$ cat src/rtl/imem_uart_loader.sv
// UART (8N1) program loader: receives a sync/length/payload/checksum frame and writes
// 32-bit big-endian words into imem, holding the CPU in reset until a good frame lands.
module imem_uart_loader #(
    parameter int CLKS_PER_BIT = 868,
    parameter int WORD         = 4096,
    parameter int ADDR_W       = 12
) (
    input  logic              clk,
    input  logic              rst_n,
    input  logic              rxd,
    output logic [ADDR_W-1:0] imem_addr,
    output logic [31:0]       imem_wdata,
    output logic              imem_we,
    output logic              cpu_rst,
    output logic              done,
    output logic              err
);

    localparam logic [15:0] HALF_M1   = 16'(CLKS_PER_BIT / 2 - 1);
    localparam logic [15:0] FULL_M1   = 16'(CLKS_PER_BIT - 1);
    localparam logic [15:0] WORD_N    = 16'(WORD);
    localparam logic [7:0]  SYNC_BYTE = 8'hA5;

    typedef enum logic [1:0] {RX_IDLE, RX_START, RX_DATA, RX_STOP} rx_state_t;
    typedef enum logic [2:0] {
        F_SYNC, F_LEN_HI, F_LEN_LO, F_DATA, F_CSUM, F_DONE, F_ERR
    } frame_state_t;

    rx_state_t    rx_state;
    frame_state_t fstate;

    logic              rxd_s1, rxd_s2, rxd_prev;
    logic [15:0]       rx_cnt;
    logic [2:0]        rx_bit;
    logic [7:0]        rx_shift;
    logic              byte_vld, frame_err;

    logic [15:0]       len;
    logic [ADDR_W:0]   wcnt;
    logic [1:0]        bcnt;
    logic [23:0]       word_sh;
    logic [7:0]        csum;

    // Word count is ADDR_W+1 bits so that N == WORD is reachable.
    function automatic logic is_last_word(input logic [ADDR_W:0] w, input logic [15:0] n);
        return (16'(w) + 16'd1) == n;
    endfunction

    function automatic logic len_bad(input logic [15:0] n);
        return (n == 16'd0) || (n > WORD_N);
    endfunction

    // RX front end: synchronizer, mid-bit sampling, byte_vld / frame_err pulses at mid-stop.
    always_ff @(posedge clk or negedge rst_n) begin
        if (!rst_n) begin
            rxd_s1    <= 1'b1;
            rxd_s2    <= 1'b1;
            rxd_prev  <= 1'b1;
            rx_state  <= RX_IDLE;
            rx_cnt    <= '0;
            rx_bit    <= '0;
            rx_shift  <= '0;
            byte_vld  <= 1'b0;
            frame_err <= 1'b0;
        end else begin
            rxd_s1    <= rxd;
            rxd_s2    <= rxd_s1;
            rxd_prev  <= rxd_s2;
            byte_vld  <= 1'b0;
            frame_err <= 1'b0;
            case (rx_state)
                RX_IDLE: begin
                    rx_cnt <= '0;
                    if (rxd_prev && !rxd_s2)
                        rx_state <= RX_START;
                end
                RX_START: begin
                    if (rx_cnt == HALF_M1) begin
                        rx_cnt   <= '0;
                        rx_bit   <= '0;
                        rx_state <= rxd_s2 ? RX_IDLE : RX_DATA;
                    end else begin
                        rx_cnt <= rx_cnt + 16'd1;
                    end
                end
                RX_DATA: begin
                    if (rx_cnt == FULL_M1) begin
                        rx_cnt   <= '0;
                        rx_shift <= {rxd_s2, rx_shift[7:1]};
                        rx_bit   <= rx_bit + 3'd1;
                        if (rx_bit == 3'd7)
                            rx_state <= RX_STOP;
                    end else begin
                        rx_cnt <= rx_cnt + 16'd1;
                    end
                end
                RX_STOP: begin
                    if (rx_cnt == FULL_M1) begin
                        rx_cnt   <= '0;
                        rx_state <= RX_IDLE;
                        if (rxd_s2)
                            byte_vld <= 1'b1;
                        else
                            frame_err <= 1'b1;
                    end else begin
                        rx_cnt <= rx_cnt + 16'd1;
                    end
                end
                default: rx_state <= RX_IDLE;
            endcase
        end
    end

    // Frame FSM: advances only on byte_vld or frame_err; all outputs registered.
    always_ff @(posedge clk or negedge rst_n) begin
        if (!rst_n) begin
            fstate     <= F_SYNC;
            imem_addr  <= '0;
            imem_wdata <= '0;
            imem_we    <= 1'b0;
            cpu_rst    <= 1'b1;
            done       <= 1'b0;
            err        <= 1'b0;
            len        <= '0;
            wcnt       <= '0;
            bcnt       <= '0;
            word_sh    <= '0;
            csum       <= '0;
        end else begin
            imem_we <= 1'b0;
            if (byte_vld) begin
                case (fstate)
                    F_SYNC, F_DONE, F_ERR: begin
                        if (rx_shift == SYNC_BYTE) begin
                            fstate  <= F_LEN_HI;
                            cpu_rst <= 1'b1;
                            done    <= 1'b0;
                            err     <= 1'b0;
                            csum    <= '0;
                        end
                    end
                    F_LEN_HI: begin
                        len[15:8] <= rx_shift;
                        fstate    <= F_LEN_LO;
                    end
                    F_LEN_LO: begin
                        len[7:0] <= rx_shift;
                        if (len_bad({len[15:8], rx_shift})) begin
                            fstate  <= F_ERR;
                            err     <= 1'b1;
                            cpu_rst <= 1'b1;
                        end else begin
                            wcnt   <= '0;
                            bcnt   <= '0;
                            fstate <= F_DATA;
                        end
                    end
                    F_DATA: begin
                        word_sh <= {word_sh[15:0], rx_shift};
                        csum    <= csum ^ rx_shift;
                        bcnt    <= bcnt + 2'd1;
                        if (bcnt == 2'd3) begin
                            imem_we    <= 1'b1;
                            imem_addr  <= wcnt[ADDR_W-1:0];
                            imem_wdata <= {word_sh, rx_shift};
                            wcnt       <= wcnt + 1'b1;
                            if (is_last_word(wcnt, len))
                                fstate <= F_CSUM;
                        end
                    end
                    F_CSUM: begin
                        if (rx_shift == csum) begin
                            fstate  <= F_DONE;
                            cpu_rst <= 1'b0;
                            done    <= 1'b1;
                        end else begin
                            fstate  <= F_ERR;
                            err     <= 1'b1;
                            cpu_rst <= 1'b1;
                        end
                    end
                    default: fstate <= F_SYNC;
                endcase
            end else if (frame_err) begin
                case (fstate)
                    F_LEN_HI, F_LEN_LO, F_DATA, F_CSUM: begin
                        fstate  <= F_ERR;
                        err     <= 1'b1;
                        cpu_rst <= 1'b1;
                    end
                    default: ;
                endcase
            end
        end
    end

endmodule

$ cat config.mk
export PLATFORM = ihp-sg13g2
export DESIGN_NAME = imem_uart_loader
export DESIGN_NICKNAME = d
export VERILOG_FILES = /design/src/rtl/imem_uart_loader.sv
export SDC_FILE = /design/constraint.sdc
export NUM_CORES = 1
export LEC_CHECK = 0
export BUFFER_PORTS_ARGS = -buffer_cell sg13g2_buf_4
export CAP_MARGIN = 20
export CORE_ASPECT_RATIO = 1.4
export CORE_UTILIZATION = 58
export CTS_CLUSTER_SIZE = 6
export DETAILED_ROUTE_END_ITERATION = 16
export GPL_TIMING_DRIVEN = 1
export PLACE_DENSITY_LB_ADDON = 0.12
export SYNTH_ARGS = -nofsm -noshare
export SYNTH_HDL_FRONTEND = slang
export SYNTH_SLANG_ARGS = --single-unit
$ cat constraint.sdc
create_clock -name clk -period 3.1 [get_ports clk]
set_input_delay 0.62 -clock clk [delete_from_list [all_inputs] [get_ports clk]]
set_output_delay 0.62 -clock clk [all_outputs]
set_load 0.01 [all_outputs]
; After elaboration in Yosys (flattened, before gate mapping)
; Cells that the tools add are included.
[word_totals]
register_bits = 148
in_bits = 3
output_inout_bits = 48
wordCells = 140
[classes]
addsub = 5
magnitude_cmp = 1
n_eq_ne = 31
muxes = 51
bitwise_logic = 1
n_reduce_logical = 29
[op_table]
columns = cell, count
row1 = $pmux 16 s3, 1
row2 = $mux 16, 2
row3 = $mux 3, 9
row4 = $mux 13, 2
row5 = $pmux 13 s2, 1
row6 = $mux 1, 19
row7 = $ne 2x2->1 const B, 9
row8 = $add 16x1->16 const B, 1
row9 = $eq 14x16->1, 1
row10 = $eq 16x10->1 const B, 1
row11 = $eq 16x9->1 const B, 1
row12 = $gt 16x13->1 const B, 1
row13 = $logic_not 16->1, 1
row14 = $mux 2, 8
row15 = $pmux 8 s2, 1
row16 = $ne 3x3->1 const B, 5
row17 = $pmux 3 s5, 1
row18 = $reduce_and 5->1, 3
row19 = $add 13x1->14 const B, 1
row20 = $add 13x1->13 const B, 1
row21 = $eq 3x3->1 const B, 4
row22 = $reduce_and 3->1, 4
row23 = $reduce_bool 2->1, 6
row24 = $eq 8x8->1, 1
row25 = other kinds (26), 34

; Longest topological paths before layout
; Gate-level depths: netlist of run 1.
[logic_depth]
word_depth = 6
ltp_mapped = 11
mapped_depth_nobuf = 7

; Worst setup path after synthesis of run 1
; No wires, ideal clock.
[synth_timing]
kind = flip-flop to flip-flop
from = register wcnt[2]
to = register fstate[0]
arrival_time_ps = 1270
path_slack_ps = 1707
path_stages_with_launch = 10
path_cell_list = dfrbpq_1 > buf_8 > nand3_1 > buf_4 > nor4_2 > mux2_1 > nand3_1 > nor4_2 > a21o_2 > mux2_1
[synth_between]
elab_chain_len = 4
[synth_lines]
columns = element, line
row1 = start: declaration, 39  ; logic [ADDR_W:0] wcnt;
row2 = start signal: assignment, 166  ; wcnt <= wcnt + 1'b1;
row3 = $add 13x1->14, 46  ; return (16'(w) + 16'd1) == n;
row4 = $eq 14x16->1, 46
row5 = $ne 3x3->1 (no line), --
row6 = $reduce_and 5->1 (no line), --
row7 = end signal: assignment, 117  ; fstate <= F_SYNC;
row8 = end signal: assignment, 135  ; fstate <= F_LEN_HI;
row9 = end signal: assignment, 144  ; fstate <= F_LEN_LO;
row10 = end: declaration, 30  ; frame_state_t fstate;
; Every way passes these cells.
; A chain may end at the register's enable or synchronous reset.

; Final worst setup path of run 1
; Ends and elaborated chain as after synthesis.

==> results of run 1 <==
cells in the mapped netlist:
| library cell | count |
|---|---|
| a21o_1 | 7 |
| and2_1 | 8 |
| and4_1 | 1 |
| buf_1 | 22 |
| or4_1 | 3 |
| buf_4 | 11 |
| xnor2_1 | 17 |
| or2_1 | 2 |
| nand2b_1 | 11 |
| and3_1 | 4 |
| nor2b_1 | 7 |
| buf_2 | 16 |
| nor3_1 | 10 |
| buf_8 | 2 |
| a21oi_1 | 21 |
| inv_1 | 24 |
| nor3_2 | 2 |
| mux4_1 | 1 |
| or3_1 | 1 |
| nor4_2 | 4 |
| nor4_1 | 11 |
| nor2b_2 | 1 |
| inv_2 | 1 |
| nand2b_2 | 1 |
| inv_4 | 1 |
| nand2_2 | 2 |
| nand3_1 | 23 |
| nand3b_1 | 4 |
| a22oi_1 | 1 |
| xor2_1 | 21 |
| a21o_2 | 1 |
| nor2_1 | 43 |
| o21ai_1 | 79 |
| dfrbpq_1 | 148 |
| mux2_1 | 69 |
| nand2_1 | 54 |
| nand4_1 | 10 |
kinds of logic after synthesis:
family	Yosys count
AOI/OAI and AO/OA	109
xor gates and xnor gates	38
buffers and inverters	77
DFF	148
muxes	70
and+or+nand+nor	202
worst paths after layout:
| path | startpoint | end | cells after the start |
|---|---|---|---|
| hold reg to reg | rxd_s1 | rxd_s2 | 0 |
| max in group asynchronous | rst_n | imem_addr[9] | 4 |
| hold / removal | rxd_s1 | rxd_s2 | 0 |
| setup / recovery | wcnt[2] | fstate[0] | 7 |
| setup reg to reg | wcnt[2] | fstate[0] | 7 |
| min in group asynchronous | rst_n | wcnt[12] | 1 |
cell usage in the layout, fill, tap and decap left out:
cell      netlist  routed
nand4_1        10      10
inv_2           1       1
and4_1          1       1
buf_8           2      33
inv_4           1       1
or4_1           3       3
nor2_1         43      43
and3_1          4       4
buf_16          0      16
dfrbpq_1      148     148
nor3_2          2       2
a21oi_1        21      21
a22oi_1         1       1
or3_1           1       1
nand3b_1        4       4
xor2_1         21      21
nand2_2         2       2
nor3_1         10      10
nand2b_2        1       1
buf_1          22      64
nand2b_1       11      11
nand2_1        54      54
xnor2_1        17      17
inv_1          24      36
buf_4          11      50
or2_1           2       2
a21o_2          1       1
nand3_1        23      23
and2_1          8       8
nor2b_1         7       7
mux4_1          1       1
nor4_1         11      11
a21o_1          7       7
nor2b_2         1       1
mux2_1         69      69
nor4_2          4       4
o21ai_1        79      79
metal layers:
layer	share of wire	wire, um	up-vias
Metal4	0.039	826	0
Metal5	0	0	-
Metal1	-	-	2562
Metal3	0.39	8170	143
Metal2	0.58	12200	2312
flip-flops by register name (all words and copies together) (netlist names), 8 cells and up:
register    cells
imem_wdata     32
csum            8
word_sh        24
rx_cnt         16
len            16
rx_shift        8
imem_addr      12
wcnt           13
critical path, stage by stage (launching register included):
cell and delay (ps):
dfrbpq_1 250, nand3_1 340, nor4_2 290, mux2_1 170, nand3_1 110, nor4_2 160
a21o_2 160, mux2_1 160
where the power goes:
| part | internal [mW] | total, mW | switching [mW] |
|---|---|---|---|
| logic | 0.0403 | 0.126 | 0.0860 |
| clock network | 1.54 | 2.20 | 0.655 |
| registers | 2.62 | 2.65 | 0.0249 |
| total | 4.20 | 4.97 | 0.766 |
final cells by class:
type | instances | area share
clock buffer | 49 | 0.101
clock inverter | 12 | 0.00440
inverter | 26 | 0.0100
multi-input combinational | 419 | 0.316
sequential | 148 | 0.488
timing repair buffer | 114 | 0.0802
through the flow:
stage               setup WS [ps]  cells
global placement             1440    707
finish                       1360    768
global route                 1220    768
detailed placement           1380    707
CTS                          1360    768
floorplan                    1710    644
==> flow_summary.json, run 1 <==
{
  "synth_simple_gate_area_frac": 0.145,
  "startpoint_type": "flop",
  "clk_pin_slew_ps": 30,
  "slew_headroom": 0.775,
  "synth_cells": 644,
  "ant_nets": 0,
  "n_tap_cell": 0,
  "synth_cell_types": 37,
  "cts-root-buf": "buf_8",
  "slew_viol_final": 0,
  "power_mw": 4.97,
  "postCtsSetupRepairBufs": 0,
  "synth.area.top_cells": "dfrbpq_1 58%, mux2_1 9.9%, o21ai_1 5.7%, nand2_1 3.1%, nor2_1 2.5%",
  "grtUsagemetal2": 0.241,
  "grt_use_total": 0.0866,
  "final_util": 0.705,
  "hpwl_um": 15500,
  "synth-compound-area-share": 0.0811,
  "vias_per_cell": 6.53,
  "ff2ff_setup_slack_ps": 1360,
  "dr.pass1.iters": 5,
  "core_area_um2": 21100,
  "status": "complete, but fails checks",
  "fin_worst_skew_ps": 10.4,
  "hold_class": "reg -> reg",
  "crit_type": "reg -> reg",
  "use_metal3": 0.117,
  "drt-wirelength-per-cell_um": 27.6,
  "timing.hold.ws_ps": 195,
  "pin_count": 51,
  "peakVddDrop_v": 0.00385,
  "portBuffers": 50,
  "finalHoldViolations": 0,
  "grt_pass1_wl_um": 33800,
  "drc_errors": 0,
  "end_kind": "flop",
  "synth-xor-area-share": 0.0438,
  "finalSetupViolCount": 0,
  "multi_input_area_um2": 4690,
  "n_antenna_cell": 0,
  "syn_to_final_growth_pct": 17.8,
  "drv_cap": 0,
  "worstMarginPinSlew_ps": 565,
  "cts_tree": "built",
  "die_h_um": 209,
  "drtIter0Drc": 303,
  "dieArea_um2": 33400,
  "clk_latency_ps": 370,
  "p_per_area_nw_per_um2": 335,
  "row_count": 45,
  "vias": 5017,
  "fin_crit_ps": 1740,
  "grt-ovfl-total": 0,
  "yosys.area.top_type": "dfrbpq_1",
  "max_freq_mhz": 575,
  "yosysWarnings": 1,
  "place_congestion": 0.488,
  "numClockSinks": 148,
  "placed_area_um2": 13300,
  "grt_pass1_vias": 4969,
  "syn_area_um2": 12600,
  "cts_hold_buf": 0,
  "gr-usage-metal4": 0.00361,
  "die_width_um": 160,
  "p_leak_nw": 510,
  "fin_nets": 761,
  "cp.arrival_ps": 1990,
  "required_ps": 3350,
  "grt_max_degree": 17,
  "setup_tns_ps": 0,
  "synth-seq-cells": 148,
  "drv_fanout": 1,
  "syn-mean-instance-area_um2": 19.6,
  "clockBufferDepth": 3,
  "initial_core_util": 0.598,
  "rsz0062_at_grt": "no",
  "layout-drive-gt1-share": 0.146,
  "layout.area.seq_um2": 7250,
  "fin_area_um2": 14800,
  "fillCellCount": 884,
  "htreeDepth": 5,
  "syn_nets": 647,
  "violations": "max-fanout violations",
  "crit_path_max_fanout": 8,
  "synth_comb_area_leader": "simple AND/OR/NAND/NOR gates",
  "antenna_found_initial": 0,
  "yosysTopAreaCellShare": 0.575,
  "cts_buffers": 49,
  "cts-resized-gates": 0,
  "wl_um": 21200,
  "muxShareOfSynthArea": 0.102,
  "grt.busiest_layer": "Metal2",
  "period_share": 0.561,
  "yosysSeqAreaShare": 0.575
}
Power figures use the tool's default switching activity.
==> run 2: changes to the inputs <==
clock period = 1.74 ns   (was 3.1 ns; I/O delays follow)
==> run 2 against run 1 <==
Against the previous run:
- the run still ends with max-fanout violations unresolved
- fmax is 10% higher
- highest routed layer unchanged
- sequential power is 78% higher
- global-route usage is 0.091 points lower
- power is 79% higher
==> flow_summary.json, run 2 (synthesis gave the netlist of run 1 again) <==
{
  "drv_cap": 0,
  "top_regs": "imem_wdata x32, word_sh x24",
  "crit_path_max_fanout": 8,
  "syn_to_final_growth_pct": 18.6,
  "max_freq_mhz": 634,
  "startpoint_type": "flop",
  "postCtsSetupRepairBufs": 0,
  "htreeDepth": 5,
  "grt_use_total": 0.0857,
  "crit_chain": "nor4_1 > nand3_1 > xnor2_1 > nand3b_1 > a21o_1 > buf_1 > a21oi_1 > a21oi_1",
  "place_congestion": 0.483,
  "drv_fanout": 1,
  "metal3_length_um": 8380,
  "fin_nets": 772,
  "clockBufferDepth": 3,
  "cts-root-buf": "buf_8",
  "regMostFlops": "imem_wdata",
  "n_tap_cell": 0,
  "pin_count": 51,
  "finalSetupViolCount": 0,
  "reg2regPathDepth": 8,
  "vias": 5002,
  "hp-start": "rxd",
  "cts_tree": "built",
  "drt-wirelength-per-cell_um": 26.9,
  "wl_um": 20900,
  "clk_latency_ps": 380,
  "cts_hold_buf": 0,
  "cp.arrival_ps": 1820,
  "holdPathStages": 2,
  "clk_pin_slew_ps": 30,
  "layout-drive-gt1-share": 0.151,
  "grt-ovfl-total": 0,
  "ant_nets": 0,
  "crit_type": "reg -> reg",
  "rsz0062_at_grt": "no",
  "fin_worst_skew_ps": 30.8,
  "core_area_um2": 21100,
  "p_leak_nw": 500,
  "dieArea_um2": 33400,
  "vias_per_cell": 6.42,
  "setup_tns_ps": 0,
  "numClockSinks": 148,
  "cp_common_cell": "a21oi_1",
  "end_kind": "flop",
  "r2r-start": "rx_shift[7]",
  "critPathBufInv": 1,
  "timing.hold.ws_ps": 103,
  "initial_core_util": 0.598,
  "hpwl_um": 15400,
  "row_count": 45,
  "placed_area_um2": 13400,
  "slew_viol_final": 0,
  "status": "complete, but fails checks",
  "antenna_found_initial": 0,
  "drc_errors": 0,
  "hold_class": "in -> reg",
  "cpPeakStageDelay_ps": 230,
  "drtIter0Drc": 316,
  "p_per_area_nw_per_um2": 594,
  "r2r_end": "wcnt[3]",
  "hold_end": "rxd_s1",
  "crit_slowest_cell": "nor4_1",
  "period_share": 0.907,
  "largest_reg_flops": 32,
  "fin_area_um2": 14900,
  "peakVddDrop_v": 0.00662,
  "dr_wl_metal4_um": 710,
  "violations": "max-fanout violations",
  "grt_pass1_vias": 5126,
  "portBuffers": 50,
  "final_cell_mix": "148 x dfrbpq_1, 79 x o21ai_1, 69 x mux2_1, 69 x buf_1, 54 x nand2_1",
  "die_h_um": 209,
  "fin_crit_ps": 1580,
  "die_width_um": 160,
  "dr.pass1.iters": 4,
  "slew_headroom": 0.791,
  "top_layer_used": "Metal4",
  "finalHoldViolations": 0,
  "wl_metal2_um": 11900,
  "worstMarginPinSlew_ps": 525,
  "grt_max_degree": 17,
  "n_antenna_cell": 0,
  "cts-resized-gates": 0,
  "ff2ff_setup_slack_ps": 160,
  "cts_buffers": 49,
  "final_common_cell": "dfrbpq_1",
  "critPathTopFamily": "simple AND/OR/NAND/NOR gates",
  "required_ps": 1980,
  "path_depth": 8,
  "grt_pass1_wl_um": 33800
}
-- run 2: layout make-up --
cell class                 instances  area [um^2]
multi-input combinational        419         4690
inverter                          26          149
fill                             891         6130
sequential                       148         7250
clock inverter                    12         65.3
timing repair buffer             125         1280
clock buffer                      49         1500
-- run 2: power by group --
group | internal, mW | total, mW | switching, mW
Clock | 2.74 | 3.92 | 1.18
Combinational | 0.0776 | 0.234 | 0.157
Sequential | 4.67 | 4.72 | 0.0458
Total | 7.49 | 8.87 | 1.38
-- run 2: worst max-delay path by stage --
stage,start,to,slack (ps)
after floorplan,wcnt[2],fstate[0],350
after global placement,rx_shift[7],wcnt[5],210
after detailed placement,rx_shift[7],wcnt[4],180
after CTS,rx_shift[7],wcnt[2],160
after global routing,rx_shift[7],wcnt[5],30
final,rx_shift[7],wcnt[3],160
-- run 2: layer usage --
| metal | global-route usage | vias to the layer above |
|---|---|---|
| Metal5 | 0 | - |
| Metal4 | 0.00414 | 0 |
| Metal3 | 0.122 | 118 |
| Metal2 | 0.230 | 2296 |
| Metal1 | - | 2588 |
-- run 2: metrics by stage --
stage          power [mW]  worst slack [ps]  cells  utilization
2_1_floorplan        4.88               347    644            -
3_3_place_gp         4.98               208    718        0.635
3_5_place_dp         4.99               178    718        0.635
4_1_cts              8.90               160    779        0.709
5_1_grt              9.10              25.2    779        0.709
6_report             8.87               162    779        0.709
==> run 3: changes to the inputs <==
PLACE_DENSITY_LB_ADDON = 0.15   (was 0.12)
SETUP_SLACK_MARGIN = 0.5   (was default)
==> run 3 against run 2 <==
Against the previous run:
- the flow still finishes with violations (max-fanout violations)
- critical path depth is the same
- fmax grew 6.2%
- via count grew 12%
- clock-buffer cell count grew 1
- design area grew 9.2%
- hold slack gained 2.2 ps
- first-iteration DRC count grew 60%
- utilization grew 6.6 points
==> flow_summary.json, run 3 (synthesis gave the netlist of run 1 again) <==
{
  "status": "complete, but fails checks",
  "violations": "max-fanout violations",
  "largest_reg_flops": 32,
  "wl_um": 24100,
  "use_metal3": 0.123,
  "regMostFlops": "imem_wdata",
  "drv_fanout": 1,
  "worstMarginPinSlew_ps": 251,
  "setup_ws_ps": 254,
  "cts-root-buf": "buf_8",
  "max_freq_mhz": 673,
  "cpPeakStageDelay_ps": 230,
  "die_h_um": 209,
  "reg2regPathDepth": 8,
  "gr-usage-metal4": 0.00601,
  "peakVddDrop_v": 0.00788,
  "n_antenna_cell": 0,
  "startpoint_type": "flop",
  "core_area_um2": 21100,
  "row_count": 45,
  "dieArea_um2": 33400,
  "endpoint": "fstate[0]",
  "power_mw": 8.99,
  "clk_pin_slew_ps": 30,
  "syn_to_final_growth_pct": 29.5,
  "ff2ff_setup_slack_ps": 250,
  "clkPwrFrac": 0.437,
  "final_common_cell": "dfrbpq_1",
  "crit_type": "reg -> reg",
  "holdPathStages": 2,
  "initial_core_util": 0.598,
  "crit_chain": "buf_1 > xor2_1 > and3_1 > mux4_1 > a21oi_1 > nor4_2 > a21o_2 > mux2_1",
  "fin_nets": 861,
  "pin_count": 51,
  "critical_path.startpoint": "wcnt[7]",
  "period_share": 0.854,
  "dp_worst_setup_slack_ps": 145,
  "vias": 5608,
  "layout-drive-gt1-share": 0.261,
  "hpwl_um": 15200,
  "finalHoldViolations": 0,
  "drv_cap": 0,
  "cp.arrival_ps": 1730,
  "hold_class": "in -> reg",
  "power_frac_comb": 0.038,
  "final_cell_mix": "131 x dfrbpq_1, 112 x buf_1, 79 x o21ai_1",
  "metal3_length_um": 8850,
  "crit_slowest_cell": "dfrbpq_2",
  "critPathTopFamily": "simple AND/OR/NAND/NOR gates",
  "drtIter0Drc": 505,
  "fin_worst_skew_ps": 5.54,
  "numClockSinks": 148,
  "drt-wirelength-per-cell_um": 27.8,
  "vias_per_cell": 6.45,
  "ant_nets": 0,
  "slew_viol_final": 0,
  "cts_buffers": 49,
  "slew_headroom": 0.900,
  "p_leak_nw": 446,
  "r2r_end": "fstate[0]",
  "portBuffers": 50,
  "top_regs": "imem_wdata x32, word_sh x24",
  "grt_max_degree": 17,
  "r2r-start": "wcnt[7]",
  "path_depth": 8,
  "switching_share": 0.158,
  "wl_metal2_um": 13200,
  "n_tap_cell": 0,
  "setup_tns_ps": 0,
  "rsz0062_at_grt": "yes",
  "dr.pass1.iters": 5,
  "grt-ovfl-total": 0,
  "grt_pass1_vias": 5442,
  "grtUsagemetal2": 0.254,
  "critPathBufInv": 1,
  "die_width_um": 160,
  "grt_use_total": 0.0917,
  "required_ps": 1990,
  "dr_wl_metal4_um": 2060,
  "p_int_mw": 7.57,
  "power_frac_seq": 0.525,
  "clockBufferDepth": 3,
  "clk_latency_ps": 370,
  "crit_path_max_fanout": 6,
  "antenna_found_initial": 0,
  "end_kind": "flop",
  "grt_pass1_wl_um": 36100,
  "grt.busiest_layer": "Metal2",
  "hp-start": "rxd",
  "finalSetupViolCount": 0,
  "drc_errors": 0,
  "cts_tree": "built",
  "fin_crit_ps": 1490,
  "fillCellCount": 776,
  "p_sw_mw": 1.42,
  "p_per_area_nw_per_um2": 551,
  "htreeDepth": 5,
  "place_congestion": 0.515
}
==> run 3: changes by cell type in the layout (fill, tap and decap cells not counted), moves of 12 or more <==
cell	before	now
dfrbpq_1	148	131
dfrbpq_2	0	17
nor2_2	0	12
buf_1	69	112
buf_4	50	62
buf_2	6	26
nor2_1	43	31
==> run 3: power by group through the flow <==
stage                     logic [mW]  registers, mW  clock network [mW]
after global placement         0.224           4.75                   0
after detailed placement       0.227           4.75                   0
after floorplan                0.155           4.73                   0
final                          0.343           4.72                3.93
after CTS                      0.274           4.72                3.95
after global routing           0.377           4.72                4.12
==> run 3: per-layer routing <==
metal | up-vias | share of wire
Metal1 | 2769 | -
Metal2 | 2556 | 0.55
Metal3 | 281 | 0.37
Metal4 | 2 | 0.085
Metal5 | - | 0.00041
==> run 3: how the worst min path moves through the flow <==
stage                        end  slack, ps
after floorplan           rxd_s2        180
after global placement    rxd_s2        180
after detailed placement  rxd_s2        190
after CTS                 rxd_s1         90
after global routing      rxd_s1         90
final                     rxd_s1        110
==> run 3: what timing repair did <==
item                                    4_1_cts  5_1_grt
pin swaps                                    28       46
hold endpoints to repair                      0        0
setup buffers                                57       30
endpoints found under the setup margin       97      116
gates resized for setup                      60       73
hold buffers                                  0        0
==> run 3: cell type report <==
class	count	area, um^2	area share
clock buffer	50	1510	0.0926
clock inverter	12	65.3	0.00400
inverter	26	149	0.00912
multi-input combinational	419	4910	0.301
sequential	148	7280	0.446
timing repair buffer	214	2400	0.147
==> run 3: through the flow <==
| stage | area [um^2] | hold slack (ps) | instances | util |
|---|---|---|---|---|
| after floorplan | 12700 | 184 | 644 | - |
| after global placement | 13400 | 185 | 720 | 0.637 |
| after detailed placement | 13400 | 186 | 720 | 0.637 |
| after CTS | 15600 | 89.3 | 839 | 0.741 |
| after global routing | 16300 | 85.6 | 869 | 0.775 |
| final | 16300 | 105 | 869 | 0.775 |
